## src/rtl/ticket_dispatch.sv

```systemverilog
// ticket_dispatch
//   Issues sequential customer tickets on a take-number button, holds them in
//   order, and dispatches the oldest waiting ticket to the lowest-index idle,
//   enabled service counter. Each dispatched counter stays busy for a fixed
//   number of service cycles.
//
// Ports
//   clk            : system clock, rising edge
//   rst            : asynchronous active-high reset
//   button         : take-number request (level, edge-detected here)
//   counter_en     : per-counter open mask (1 = may receive new tickets)
//   last_ticket    : most recently issued ticket number
//   waiting        : tickets issued but not yet dispatched
//   queue_full     : waiting == QUEUE_DEPTH
//   reject         : one-cycle pulse on a request while the queue is full
//   counter_busy   : per-counter busy flags
//   counter_ticket : ticket last assigned to each counter, TICKET_W per counter
//   call_valid     : one-cycle pulse on each dispatch
//   call_counter   : counter index receiving the dispatch
//   call_ticket    : ticket number dispatched
module ticket_dispatch #(
    parameter int NUM_COUNTERS   = 5,
    parameter int TICKET_W       = 6,
    parameter int QUEUE_DEPTH    = 15,
    parameter int SERVICE_CYCLES = 8,
    localparam int WAIT_W        = $clog2(QUEUE_DEPTH + 1)
) (
    input  logic                             clk,
    input  logic                             rst,
    input  logic                             button,
    input  logic [NUM_COUNTERS-1:0]          counter_en,
    output logic [TICKET_W-1:0]              last_ticket,
    output logic [WAIT_W-1:0]                waiting,
    output logic                             queue_full,
    output logic                             reject,
    output logic [NUM_COUNTERS-1:0]          counter_busy,
    output logic [NUM_COUNTERS*TICKET_W-1:0] counter_ticket,
    output logic                             call_valid,
    output logic [2:0]                       call_counter,
    output logic [TICKET_W-1:0]              call_ticket
);

    localparam int TIMER_W = $clog2(SERVICE_CYCLES + 1);
    localparam logic [WAIT_W-1:0]   FULL_COUNT = WAIT_W'(QUEUE_DEPTH);
    localparam logic [TIMER_W-1:0]  SERVICE_LD = TIMER_W'(SERVICE_CYCLES);
    localparam logic [TICKET_W-1:0] FIRST_TKT  = TICKET_W'(1);

    logic                    button_d;
    logic [TICKET_W-1:0]     next_issue;
    logic [TICKET_W-1:0]     next_serve;
    logic [TIMER_W-1:0]      timer [NUM_COUNTERS];

    logic                    request;
    logic                    issue;
    logic [NUM_COUNTERS-1:0] free;
    logic                    found;
    logic [2:0]              sel;
    logic                    dispatch;

    // Ticket numbers skip 0, which is reserved for "none".
    function automatic logic [TICKET_W-1:0] next_num(input logic [TICKET_W-1:0] t);
        return (t == '1) ? FIRST_TKT : t + FIRST_TKT;
    endfunction

    assign request    = button & ~button_d;
    assign queue_full = (waiting == FULL_COUNT);
    assign issue      = request & ~queue_full;
    assign free       = counter_en & ~counter_busy;

    // Lowest-index eligible counter wins.
    always_comb begin
        sel   = '0;
        found = 1'b0;
        for (int unsigned i = 0; i < NUM_COUNTERS; i++) begin
            if (!found && free[i]) begin
                sel   = 3'(i);
                found = 1'b1;
            end
        end
    end

    assign dispatch = (waiting != '0) && found;

    always_ff @(posedge clk or posedge rst) begin
        if (rst) begin
            button_d       <= 1'b0;
            next_issue     <= FIRST_TKT;
            next_serve     <= FIRST_TKT;
            last_ticket    <= '0;
            waiting        <= '0;
            reject         <= 1'b0;
            call_valid     <= 1'b0;
            call_counter   <= '0;
            call_ticket    <= '0;
            counter_busy   <= '0;
            counter_ticket <= '0;
            for (int unsigned i = 0; i < NUM_COUNTERS; i++) begin
                timer[i] <= '0;
            end
        end else begin
            button_d <= button;
            reject   <= request & queue_full;

            if (issue) begin
                last_ticket <= next_issue;
                next_issue  <= next_num(next_issue);
            end

            // Issue and dispatch in the same cycle cancel out.
            if (issue && !dispatch) begin
                waiting <= waiting + WAIT_W'(1);
            end else if (!issue && dispatch) begin
                waiting <= waiting - WAIT_W'(1);
            end

            call_valid   <= dispatch;
            call_counter <= dispatch ? sel : '0;
            call_ticket  <= dispatch ? next_serve : '0;
            if (dispatch) begin
                next_serve <= next_num(next_serve);
            end

            for (int unsigned i = 0; i < NUM_COUNTERS; i++) begin
                if (dispatch && sel == 3'(i)) begin
                    counter_busy[i]                        <= 1'b1;
                    timer[i]                               <= SERVICE_LD;
                    counter_ticket[i*TICKET_W +: TICKET_W] <= next_serve;
                end else if (counter_busy[i]) begin
                    timer[i] <= timer[i] - TIMER_W'(1);
                    if (timer[i] == TIMER_W'(1)) begin
                        counter_busy[i] <= 1'b0;
                    end
                end
            end
        end
    end

endmodule

```

## config.mk

```make
export PLATFORM = ihp-sg13g2
export DESIGN_NAME = ticket_dispatch
export DESIGN_NICKNAME = d
export VERILOG_FILES = /design/src/rtl/ticket_dispatch.sv
export SDC_FILE = /design/constraint.sdc
export NUM_CORES = 1
export LEC_CHECK = 0
export ABC_AREA = 1
export BUFFER_PORTS_ARGS = -buffer_cell sg13g2_buf_2
export CELL_PAD_IN_SITES_DETAIL_PLACEMENT = 0
export CELL_PAD_IN_SITES_GLOBAL_PLACEMENT = 1
export CORE_MARGIN = 20
export CORE_UTILIZATION = 46
export CTS_BUF_LIST = sg13g2_buf_4
export DETAILED_ROUTE_END_ITERATION = 10
export PLACE_DENSITY_LB_ADDON = 0.1
export SYNTH_ARGS = -nofsm -noshare
export SYNTH_HDL_FRONTEND = slang
export SYNTH_SLANG_ARGS = --single-unit
```

## constraint.sdc

```tcl
create_clock -name clk -period 2.6 [get_ports clk]
set_clock_uncertainty 0.2 [all_clocks]
set_input_delay 0.13 -clock clk [delete_from_list [all_inputs] [get_ports clk]]
set_output_delay 0.13 -clock clk [all_outputs]
set_load 0.005 [all_outputs]
```

Word-level counts from Yosys, hierarchy flattened

Cells that the tools add are included.
Widths: inputs -> output; s select.

Reductions and logical operators: 26
Eq/ne operators: 12
Multiplexer cells: 40
Bitwise gates (word level): 7
$add $sub $neg: 9

Operators with widths:

| cell                | count |
|---|---|
| $mux 4              | 12 |
| $sub 4x1->4 const B | 6 |
| $mux 1              | 21 |
| $eq 4x1->1 const B  | 5 |
| $mux 6              | 3 |
| $add 6x1->6 const B | 2 |
| $eq 6x6->1 const B  | 2 |
| $logic_and 1x1->1   | 12 |
| $mux 3              | 4 |
| $reduce_bool 2->1   | 6 |
| $eq 3x2->1 const B  | 2 |
| $logic_not 1->1     | 6 |
| $and 5x5->5         | 1 |
| $not 5->5           | 1 |
| $add 4x1->4 const B | 1 |
| $eq 4x4->1 const B  | 1 |
| $reduce_bool 4->1   | 1 |
| $and 1x1->1         | 3 |
| $eq 3x1->1 const B  | 1 |
| $eq 3x3->1 const B  | 1 |
| $logic_not 3->1     | 1 |
| $not 1->1           | 2 |

Register bits after elaboration: 89

Depth between registers and ports, before layout

Gate-level depths: netlist of run 1.

Word-level depth: 19
Depth in mapped cells: 13
Depth with buffers taken out: 13

Worst setup path after synthesis of run 1

OpenSTA, ideal clock, no wires.

Kind: register to register
Start: register counter_busy[0]
End: register counter_ticket[11]
Cell stages (with the launch flop): 12
Buffers on the path: 2
Clock period less this slack: 1,269 ps
Arrival: 949 ps
Slack: 1,331 ps
Cell sequence: dfrbpq_1 inv_4 nand2_2 nand2_2 nor2b_2 nand2_2 nand2_2 buf_8 nor3_2 buf_8 nor2_2 a21oi_2

Cells in the longest elaborated chain, start to end: 17
Elaborated cells on any way between the ends: 22

Ends and longest elaborated chain:

| what                                            | line    | source |
|---|---|---|
| start: declaration                              | 36      | `output logic [NUM_COUNTERS-1:0] counter_busy,` |
| start signal: assignment                        | 95      | `counter_busy <= '0;` |
| start signal: indexed assignment                | 125     | `counter_busy[i] <= 1'b1;` |
| start signal: indexed assignment                | 131     | `counter_busy[i] <= 1'b0;` |
| $not 5->5 (*)                                   | 68      | `assign free = counter_en & ~counter_busy;` |
| $and 5x5->5 (*)                                 | 68      |  |
| $mux 1 (*)                                      | 75      | `if (!found && free[i]) begin` |
| $logic_not 1->1                                 | 75      |  |
| $logic_and 1x1->1                               | 75      |  |
| $mux 1                                          | 75      |  |
| $logic_not 1->1                                 | 75      |  |
| $logic_and 1x1->1                               | 75      |  |
| $mux 1                                          | 75      |  |
| $logic_not 1->1                                 | 75      |  |
| $logic_and 1x1->1                               | 75      |  |
| $mux 1                                          | 75      |  |
| $logic_not 1->1                                 | 75      |  |
| $logic_and 1x1->1                               | 75      |  |
| $mux 3 or $mux 1 (tied branches)                | 75      |  |
| $eq 3x1->1 or $logic_and 1x1->1 (tied branches) | 124, 82 |  |
| $logic_and 1x1->1 (*)                           | 124     | `if (dispatch && sel == 3'(i)) begin` |
| end signal: indexed assignment                  | 127     | `counter_ticket[i*TICKET_W +: TICKET_W] <= next_serve;` |
| end: declaration                                | 37      | `output logic [NUM_COUNTERS*TICKET_W-1:0] counter_ticket,` |

Mark *: on every way between the ends. The rest lies on a longest branch, timed or not.
A chain may end at the register's enable or synchronous reset.

Worst setup path in the final report of run 1

Start: input counter_en[3]
End: register next_serve[3]

Cells in the longest elaborated chain, start to end: 7

Ends and longest elaborated chain:

| what                   | line | source |
|---|---|---|
| start: declaration     | 31   | `input logic [NUM_COUNTERS-1:0] counter_en,` |
| $and 5x5->5 (*)        | 68   |  |
| $logic_and 1x1->1 (*)  | 75   |  |
| $mux 1 (*)             | 75   |  |
| $logic_not 1->1        | 75   |  |
| $logic_and 1x1->1      | 75   |  |
| $mux 1 (*)             | 75   |  |
| $logic_and 1x1->1 (*)  | 82   | `assign dispatch = (waiting != '0) && found;` |
| end signal: assignment | 120  | `next_serve <= next_num(next_serve);` |
| end: declaration       | 50   | `logic [TICKET_W-1:0] next_serve;` |

Marks and branches as above.

==> results.md, run 1 <==
* Status: finished with violations
* Failing checks: fanout limit
* Setup Buffers After CTS at 0
* Initial antenna violation count at 0
* Synthesis-to-layout area growth at 15.6%
* CP Max Fanout at 8
* Synth top area cells: dfrbpq_1, nand2_1, a21oi_1
* IO Pins at 65
* Synth cell count leaders: dfrbpq_1, nand2_1, a21oi_1
* Synth warn at 1
* Vias in the first global route at 2836
* CTS Buf Count at 17
* Worst-skew pair later-pin latency at 0.29 ns
* Peak VDD IR at 0.00501 V
* DR WL Metal3 at 5290 µm
* Most common cell in the netlist: dfrbpq_1
* Min-Delay Path Class: in2async
* FILL cells at 766
* Setup TNS at 0 ns
* PortBufs at 64
* Worst slew pin tran at 0.313 ns
* Num rows at 31
* 1st-iter DRT viols at 89
* Hold Buf Count CTS at 6
* DRC Markers at 0
* Power per cell area at 612 mW/mm²
* Most common flop cell mapped by yosys: dfrbpq_1
* CTS tree: built
* Die width at 161 µm
* Cell at the slowest stage of the critical path: dlygate4sd3_1
* Via-to-Cell Ratio at 5.67
* Cell Area, Synth at 0.00673 mm²
* Share of layout cells above drive strength 1 at 22.3%
* Post-route cell area at 0.00778 mm²
* Largest net degree at the start of global routing at 17
* Pins over their fanout limit at 1
* CP bufs+invs at 4
* Crit-path cells: dlygate4sd3_1 -> buf_2 -> inv_2 -> nor2_1 -> a21oi_1 -> nand2_2 -> nand2_2 -> buf_1 -> nor3_1 -> a21oi_1 -> nor2b_1
* Dpl cells at 440
* Vias at 2665
* First-pass GRT wire length at 17900 µm
* Hold_ws at 0.0155 ns
* CTS max path bufs at 2
* Max-slew violations at 0
* Core footprint at 0.0141 mm²
* Distinct cells, synth at 31
* H-tree lvl count at 4
* Max cap viols at 0
* DP Wirelength at 8580 µm
* Gr usage total at 6.16%
* Post-DP Area at 0.00740 mm²
* Final GP Congestion at 0.519
* DRT Pass-1 Iters at 4
* Setup-failing EPs final at 0
* Final core utilization at 55.1%
* Metal4 wire length at 45 µm
* Post-CTS Resized at 0
* CP endpoint kind: flip-flop
* Die ar. at 0.0259 mm²
* Final Hold Fails at 0
* Synth area leader: dfrbpq_1
* Post-synth top area share at 64.8%
* Tap Cells at 0
* DRT antenna net count at 0
* Diodes inserted at 0
* Crit-path max cell delay at 0.35 ns
* Clock Sinks at 89
* Pre-CTS WS at 1.16 ns
* Max_slew headroom at 87.5%
* Critical Path AT at 1.46 ns
* DRT Metal2 WL at 5960 µm
* Setup ws final at 1.11 ns
* Non-Filler Instances at 470
* Crit share post-route at 57.3%
* Final min period at 1.49 ns
* Clock transition at path regs at 0.05 ns
* Register area share after synthesis at 64.8%
* Routed len/inst at 24.0 µm
* NumNets Final at 473
* Grt total ovfl at 0
* Post-synthesis register bit count at 89
* Die H at 161 µm
* Top Layer Used: Metal4
* Power Total at 4.76 mW
* Cells after Synth at 358
* Pleak at 440 nW
* Starting Density at 47.7%
* Syn_nets at 366
* Kind of critical path: in2reg
* RSZ-0062 raised after global routing: no
* CTS root buffer: buf_4
* Routed wire length at 11300 µm
* Fmax at 671 MHz
* Cell family with most CP delay: buffers and inverters
* Syn avg cell area at 18.8 µm²
* Worst EP required at 2.57 ns
* Startpoint types: input port
-- metal layers --
| metal | global-route usage, % | vias up |
|---|---|---|
| Metal1 | - | 1441 |
| Metal3 | 10.2 | 16 |
| Metal5 | 0 | - |
| Metal4 | 0 | 0 |
| Metal2 | 15.0 | 1208 |
-- worst paths after layout --
check / from / endpoint / slack [ns] / cells after the start
min reg2reg: counter_ticket[25]$_DFFE_PP0P_ / counter_ticket[25]$_DFFE_PP0P_ / 0.10 / 2
max in group asynchronous: rst / call_valid$_DFF_PP0_ / 1.52 / 5
min in group clk: counter_ticket[25]$_DFFE_PP0P_ / counter_ticket[25]$_DFFE_PP0P_ / 0.10 / 2
max: counter_en[3] / next_serve[3]$_DFFE_PP0P_ / 1.11 / 11
max reg2reg: counter_busy[0]$_DFF_PP0_ / next_serve[3]$_DFFE_PP0P_ / 1.16 / 10
min: rst / call_ticket[3]$_DFF_PP0_ / 0.02 / 2
-- where the power goes --
group,internal [mW],total (mW),switching [mW]
sequential,2.73,2.95,0.226
clock,0.247,0.538,0.291
combinational,0.583,1.27,0.690
-- cells in the final DEF (no fill, tap or decap) --
cell and count:
buf_2 65, and2_1 2, nand2b_1 5, nand4_1 1
nor3_1 6, xnor2_1 7, a21oi_1 40, nor2_1 34
dfrbpq_1 89, a21o_1 2, buf_1 26, nor4_1 2
a21oi_2 1, mux2_1 3, inv_4 4, and3_1 2
nand3_1 6, or2_1 1, inv_2 2, dlygate4sd3_1 6
nor2b_2 2, nor2_2 5, inv_1 42, nand2_2 6
nand2_1 51, nor2b_1 8, o21ai_1 23, nor3_2 3
buf_4 17, nand3b_1 4, xor2_1 5
-- logic make-up after synthesis --
kind of cell,Yosys count,synth area share [%]
mux,3,0.808
simple gates,138,17.4
buf+inv,50,5.34
compound gates,66,9.08
flops,89,64.8
xor+xnor,12,2.59
-- state kept, by name (all words and copies together) (netlist names) --
register        cells
next_issue          6
reject              1
last_ticket         6
call_counter        3
next_serve          6
timer              20
counter_ticket     30
call_valid          1
call_ticket         6
waiting             4
counter_busy        5
button_d            1
-- area by class of cell --
| cell class | instances | area, µm² | area share [%] |
|---|---|---|---|
| sequential | 89 | 4360 | 56.0 |
| inverter | 41 | 249 | 3.19 |
| timing repair buffer | 97 | 876 | 11.3 |
| multi-input combinational | 219 | 2010 | 25.9 |
| clock inverter | 7 | 38.1 | 0.490 |
| clock buffer | 17 | 247 | 3.17 |
Note: power is estimated with default switching activity, not from simulation.
==> run 2: changes to the inputs <==
- CORE_UTILIZATION: 46 -> 42
- clock period: 2.6 -> 1.35 ns (I/O delays scaled with it)
==> run 2 against run 1 <==
The flow finishes with violations (fanout limit, setup timing). Register-to-register slack got worse by 1.2 ns. Combinational power rose by 120%. Cell area grew 6.5%. Critical path type is now reg2reg.
==> results.md, run 2 (synthesis results as in run 1) <==
* DP Wirelength at 9340 µm (+8.8%)
* NumNets Final at 517 (+9.3%)
* Hold_ws at 0.0236 ns (+0.00804 ns)
* Final core utilization at 54.3% (-0.83 points)
* Max_slew headroom at 89.1% (+1.6 points)
* Num rows at 32 (+3.2%)
* Fmax at 730 MHz
* CP endpoint kind: flip-flop
* Final Hold Fails at 0 (unchanged)
* DRC Markers at 0 (unchanged)
* Routed len/inst at 24.4 µm (+1.5%)
* Max cap viols at 0 (unchanged)
* Commonest non-fill, non-tap cell in the layout: dfrbpq_1
* RSZ-0062 raised after global routing: yes
* Clock Sinks at 89 (unchanged)
* Die width at 167 µm (+3.5%)
* Final min period at 1.37 ns
* Tap Cells at 0 (unchanged)
* Largest register FFs at 30 (unchanged)
* DRT Metal2 WL at 6930 µm (+16%)
* Grt total ovfl at 0 (unchanged)
* H-tree lvl count at 4 (unchanged)
* Metal4 wire length at 107 µm (+140%)
* Failing checks: fanout limit, setup timing
* Core footprint at 0.0153 mm² (+8.2%)
* Multi-input gate area at 0.00209 mm² (+3.7%)
* Worst slew pin tran at 0.273 ns (-0.0394 ns)
* Gr usage total at 6.14% (-0.022 points)
* FF/Latch Area at 0.00437 mm² (+0.25%)
* Top flop regs: counter_ticket (30), timer (20)
* Min-Delay Path Class: in2reg
* CTS Buf Count at 17 (unchanged)
* Largest net degree at the start of global routing at 17 (unchanged)
* CTS max path bufs at 2 (unchanged)
* Startpoint types: flip-flop
* Share of layout cells above drive strength 1 at 28.6% (+6.3 points)
* Worst-skew pair later-pin latency at 0.28 ns (about the same)
* DRT antenna net count at 0 (unchanged)
* Pleak at 483 nW (+9.6%)
* Largest Register: counter_ticket
* Top Layer Used: Metal4
* Power per cell area at 1160 mW/mm² (+89%)
* Vias at 2789 (+4.7%)
* Peak VDD IR at 0.0111 V (+120%)
* Die ar. at 0.0278 mm² (+7.1%)
* Vias in the first global route at 2914 (+2.8%)
* First-pass GRT wire length at 19200 µm (+7.3%)
* CTS root buffer: buf_4
* Via-to-Cell Ratio at 5.43 (-4.3%)
* Starting Density at 44.1% (-3.6 points)
* Final GP Congestion at 0.527 (+1.4%)
* PortBufs at 64 (unchanged)
* 1st-iter DRT viols at 82 (-7.9%)
* Setup ws final at -0.0194 ns (-1.13 ns)
* Status: finished with violations
* Kind of critical path: reg2reg
* DR WL Metal3 at 5490 µm (+3.9%)
* Worst EP required at 1.31 ns (-1.26 ns)
* FILL cells at 860 (+12%)
* CTS tree: built
* Initial antenna violation count at 0 (unchanged)
* Setup TNS at -0.0791 ns (-0.0791 ns)
* Pins over their fanout limit at 1 (unchanged)
* Setup-failing EPs final at 6 (+6)
* Die H at 167 µm (+3.5%)
* Commonest cells after routing, fill and taps aside: dfrbpq_1, buf_2, buf_1
* Routed wire length at 12500 µm (+11%)
* CP Max Fanout at 8 (unchanged)
* DRT Pass-1 Iters at 4 (unchanged)
* Synthesis-to-layout area growth at 23.1%
* Max-slew violations at 0 (unchanged)
* IO Pins at 65 (unchanged)
* Crit share post-route at 101%
* Diodes inserted at 0 (unchanged)
* Clock transition at path regs at 0.05 ns (about the same)
* Critical Path AT at 1.33 ns (-0.13 ns)
## run 2: changes by cell type in the layout (fill, tap and decap cells not counted), moves of 3 or more
cell and delta:
dfrbpq_2 +6, buf_2 +10, nand2_1 -5, dfrbpq_1 -6
a21oi_1 -5, buf_1 +28, inv_1 -3, nor2_1 -6
nor2_2 +6, buf_8 +4, nand2_2 +5, inv_2 +3
a21oi_2 +5
## run 2: metal layers
| metal | vias to the layer above | track usage [%] |
|---|---|---|
| Metal4 | 0 | 0 |
| Metal5 | - | 0 |
| Metal1 | 1529 | - |
| Metal2 | 1236 | 15.1 |
| Metal3 | 24 | 10.0 |
## run 2: path summary, 6_finish.rpt
kind	startpoint	to	cells past startpoint	slack, ns
min	counter_en[3]	timer[3]$_DFFE_PP0P_	7	0.02
max	counter_busy[0]$_DFF_PP0_	counter_ticket[8]$_DFFE_PP0P_	11	-0.02
max in group asynchronous	rst	counter_ticket[9]$_DFFE_PP0P_	5	0.33
min reg2reg	counter_ticket[7]$_DFFE_PP0P_	counter_ticket[7]$_DFFE_PP0P_	2	0.10
min in group asynchronous	rst	counter_busy[3]$_DFF_PP0_	3	0.22
max reg2reg	counter_busy[0]$_DFF_PP0_	counter_ticket[8]$_DFFE_PP0P_	11	-0.02
## run 2: final cells by class
class / count / area share [%]
clock inverter: 7 / 0.460
inverter: 41 / 3.06
clock buffer: 17 / 2.98
sequential: 89 / 52.7
multi-input combinational: 219 / 25.2
timing repair buffer: 141 / 15.6
## run 2: what timing repair did
item	CTS	global route
hold buffers	6	0
endpoints found under the setup margin	1	53
hold endpoints to repair	45	0
pin swaps	1	12
resized for setup	1	33
setup buffers	3	23
## run 2: stage by stage
step | cell area (µm²) | instances | setup slack (ns) | power [mW]
floorplan | 6740 | 358 | 0.0811 | 7.19
global placement | 7580 | 460 | 0.0295 | 8.34
detailed placement | 7580 | 460 | -0.0231 | 8.38
CTS | 7980 | 493 | -0.00134 | 9.49
global route | 8290 | 514 | -0.105 | 10.2
finish | 8290 | 514 | -0.0194 | 9.60
## run 2: report_power, final
| group | total, mW | internal (mW) | switching [mW] |
|---|---|---|---|
| Combinational | 2.84 | 1.34 | 1.50 |
| Clock | 1.05 | 0.475 | 0.579 |
| Sequential | 5.71 | 5.27 | 0.440 |
## run 2: worst max-delay path, cell delays in order, from the launching register on
cell	delay, ns
dfrbpq_2	0.20
inv_4	0.03
nand2_2	0.06
nand2_2	0.05
nor2b_2	0.04
nand2_2	0.03
nand2_2	0.10
buf_1	0.11
nor3_2	0.17
buf_2	0.15
nor2_1	0.04
a21oi_1	0.06
==> run 3: changes to the inputs <==
- CORE_ASPECT_RATIO: default -> 1.1
==> run 3 against run 2 <==
The run ends with fanout limit unresolved. Cell count is 0.78% lower. Critical path type is now in2reg. Cell area fell by 1.2%. Sequential share of layout area up 0.60 points. Sequential power about the same. Critical endpoint is now waiting[3]$_DFFE_PP0P_. Total power shrank 1.1%. Die area barely moved. Hold slack got worse by 0.014 ns. Combinational power decreased by 3%. Routed wire length down 2.3%. Clock power about the same. Utilization is 1.4 points lower.
==> results.md, run 3 (synthesis results as in run 1) <==
* Status: finished with violations
* Failing checks: fanout limit
* Final min period at 1.32 ns (-0.0532 ns)
* R2R cell count at 13 (+2)
* Worst-skew pair later-pin latency at 0.29 ns (about the same)
* Final GP Congestion at 0.513 (-2.6%)
* Core footprint at 0.0155 mm² (+1.4%)
* Top flop regs: counter_ticket (30), timer (20)
* FILL cells at 887 (+3.1%)
* Num rows at 34 (+6.3%)
* Synthesis-to-layout area growth at 21.7%
* Multi-input gate area at 0.00205 mm² (-1.7%)
* Max_slew headroom at 88.9% (-0.23 points)
* Critical Path Most Common Cell: nand2_2
* Largest register FFs at 30 (unchanged)
* Commonest cells after routing, fill and taps aside: dfrbpq_1, buf_2, buf_1
* Grt total ovfl at 0 (unchanged)
* Worst path depth at 14 (+3)
* DRC Markers at 0 (unchanged)
* CTS max path bufs at 2 (unchanged)
* Kind of critical path: in2reg
* Peak VDD IR at 0.0174 V (+57%)
* Pleak at 497 nW (+3.0%)
* NumNets Final at 513 (-0.77%)
* Max cap viols at 0 (unchanged)
* Max-slew violations at 0 (unchanged)
* DP Wirelength at 9390 µm (+0.59%)
* CTS root buffer: buf_4
* Startpoint types: input port
* Power per cell area at 1160 mW/mm² (about the same)
* DRT antenna net count at 0 (unchanged)
* Worst slew pin tran at 0.279 ns (+0.00575 ns)
* Non-Filler Instances at 510 (-0.78%)
* CP bufs+invs at 2 (-1)
* Largest Register: counter_ticket
* Crit path to: waiting[3]$_DFFE_PP0P_
* Share of layout cells above drive strength 1 at 25.9% (-2.7 points)
* H-tree lvl count at 4 (unchanged)
* Die width at 161 µm (-3.5%)
* IO Pins at 65 (unchanged)
* Cell family with most CP delay: simple AND/OR/NAND/NOR gates
* Routed wire length at 12200 µm (-2.3%)
* Final Hold Fails at 0 (unchanged)
* Reg2reg setup slack at 0.04 ns (+0.06 ns)
* CP Max Fanout at 8 (unchanged)
* Initial antenna violation count at 0 (unchanged)
* Starting Density at 43.5% (-0.61 points)
* Reg2reg end: waiting[3]$_DFFE_PP0P_
* RSZ-0062 raised after global routing: yes
* Critical Path AT at 1.29 ns (-0.04 ns)
* Final core utilization at 52.9% (-1.4 points)
* Min-Delay Path Class: in2reg
* Vias in the first global route at 2949 (+1.2%)
* Worst Setup SP: counter_en[1]
* Gr usage total at 6.17% (+0.037 points)
* PortBufs at 64 (unchanged)
* Clock Sinks at 89 (unchanged)
* Crit share post-route at 97.5% (-3.9 points)
* 1st-iter DRT viols at 101 (+23%)
* Vias at 2769 (-0.72%)
* DRT Pass-1 Iters at 4 (unchanged)
* Dpl cells at 467 (+1.5%)
* CTS Buf Count at 17 (unchanged)
* CTS tree: built
* Worst EP required at 1.32 ns (about the same)
* Commonest non-fill, non-tap cell in the layout: dfrbpq_1
* Fmax at 760 MHz (+4.0%)
* Die ar. at 0.0278 mm² (about the same)
* Largest net degree at the start of global routing at 17 (unchanged)
* Clock transition at path regs at 0.05 ns (about the same)
* Routed len/inst at 24.0 µm (-1.6%)
* CP endpoint kind: flip-flop
* First-pass GRT wire length at 19000 µm (-0.86%)
* Pins over their fanout limit at 1 (unchanged)
* FF/Latch Area at 0.00437 mm² (about the same)
* Reg2reg start: counter_busy[1]$_DFF_PP0_
* Diodes inserted at 0 (unchanged)
* Setup-failing EPs final at 0 (-6)
* Crit-path max cell delay at 0.36 ns (+0.16 ns)
* Cell at the slowest stage of the critical path: dlygate4sd3_1
* Via-to-Cell Ratio at 5.43 (about the same)
* Tap Cells at 0 (unchanged)
* Crit-path cells: dlygate4sd3_1 -> buf_2 -> nand2_2 -> nand2_2 -> nor2b_2 -> nand2_2 -> nand2_2 -> nand3_1 -> a21oi_1 -> nor2b_1 -> nor2b_2 -> nor2b_1 -> nor2b_1 -> nor2_1
* Die H at 173 µm (+3.7%)
[run 3: cell types whose count changed in the layout (fill, tap and decap cells not counted), moves of 3 or more]
| cell | delta |
|---|---|
| buf_2 | -3 |
| nand2_2 | -4 |
| nand2_1 | +4 |
| a21oi_1 | +3 |
| a21oi_2 | -3 |
[run 3: area by class of cell]
class                   count  area share [%]
clock inverters             7           0.465
multi-input cells         219            25.1
inverters                  41            3.08
flip-flops and latches     89            53.3
clock buffers              17            3.01
repair buffers            137            15.1
[run 3: worst min-delay path by stage]
stage,to,slack [ns],startpoint,cells after the start
6_report,call_valid$_DFF_PP0_,0.009,counter_en[3],7
5_1_grt,button_d$_DFF_PP0_,0.02,button,2
4_1_cts,call_valid$_DFF_PP0_,0.02,counter_en[3],7
3_5_place_dp,button_d$_DFF_PP0_,-0.03,button,1
3_3_place_gp,button_d$_DFF_PP0_,-0.03,button,1
2_1_floorplan,button_d$_DFF_PP0_,-0.10,button,0
[run 3: per-stage QoR]
step	power, mW	setup WS (ns)	hold slack (ns)	area, µm²	TNS (ns)
floorplan	7.19	0.0811	-0.100	6740	0
global placement	8.36	0.0203	-0.0331	7640	0
detailed placement	8.40	0.00236	-0.0316	7640	0
CTS	9.48	0.0135	0.0227	8030	0
global route	10.1	-0.0659	0.0156	8200	-0.334
finish	9.49	0.0338	0.00917	8200	0
[run 3: layer usage]
metal,vias up,global-route usage [%],wire [µm]
Metal5,-,0,0
Metal4,0,0,12
Metal3,6,9.80,5380
Metal2,1238,15.7,6850
Metal1,1525,-,-
[run 3: tightest hold or removal path: cells and delay by family]
family | cells | cell delay [ns]
compound gates | 1 | 0.06
simple gates | 3 | 0.17
buf+inv | 3 | 0.15
[run 3: where the power goes]
part	internal, mW	switching, mW
sequential	5.26	0.426
combinational	1.30	1.45
clock	0.475	0.575
total	7.04	2.45
[run 3: what timing repair did]
item                                   in CTS  in global routing
hold buffers                                6                  0
pin swaps                                   1                  6
endpoints found under the hold margin      30                  0
setup buffers                               1                 12
setup endpoints to repair                   8                 37
gates resized for setup                     1                 18
cloned                                      0                  0
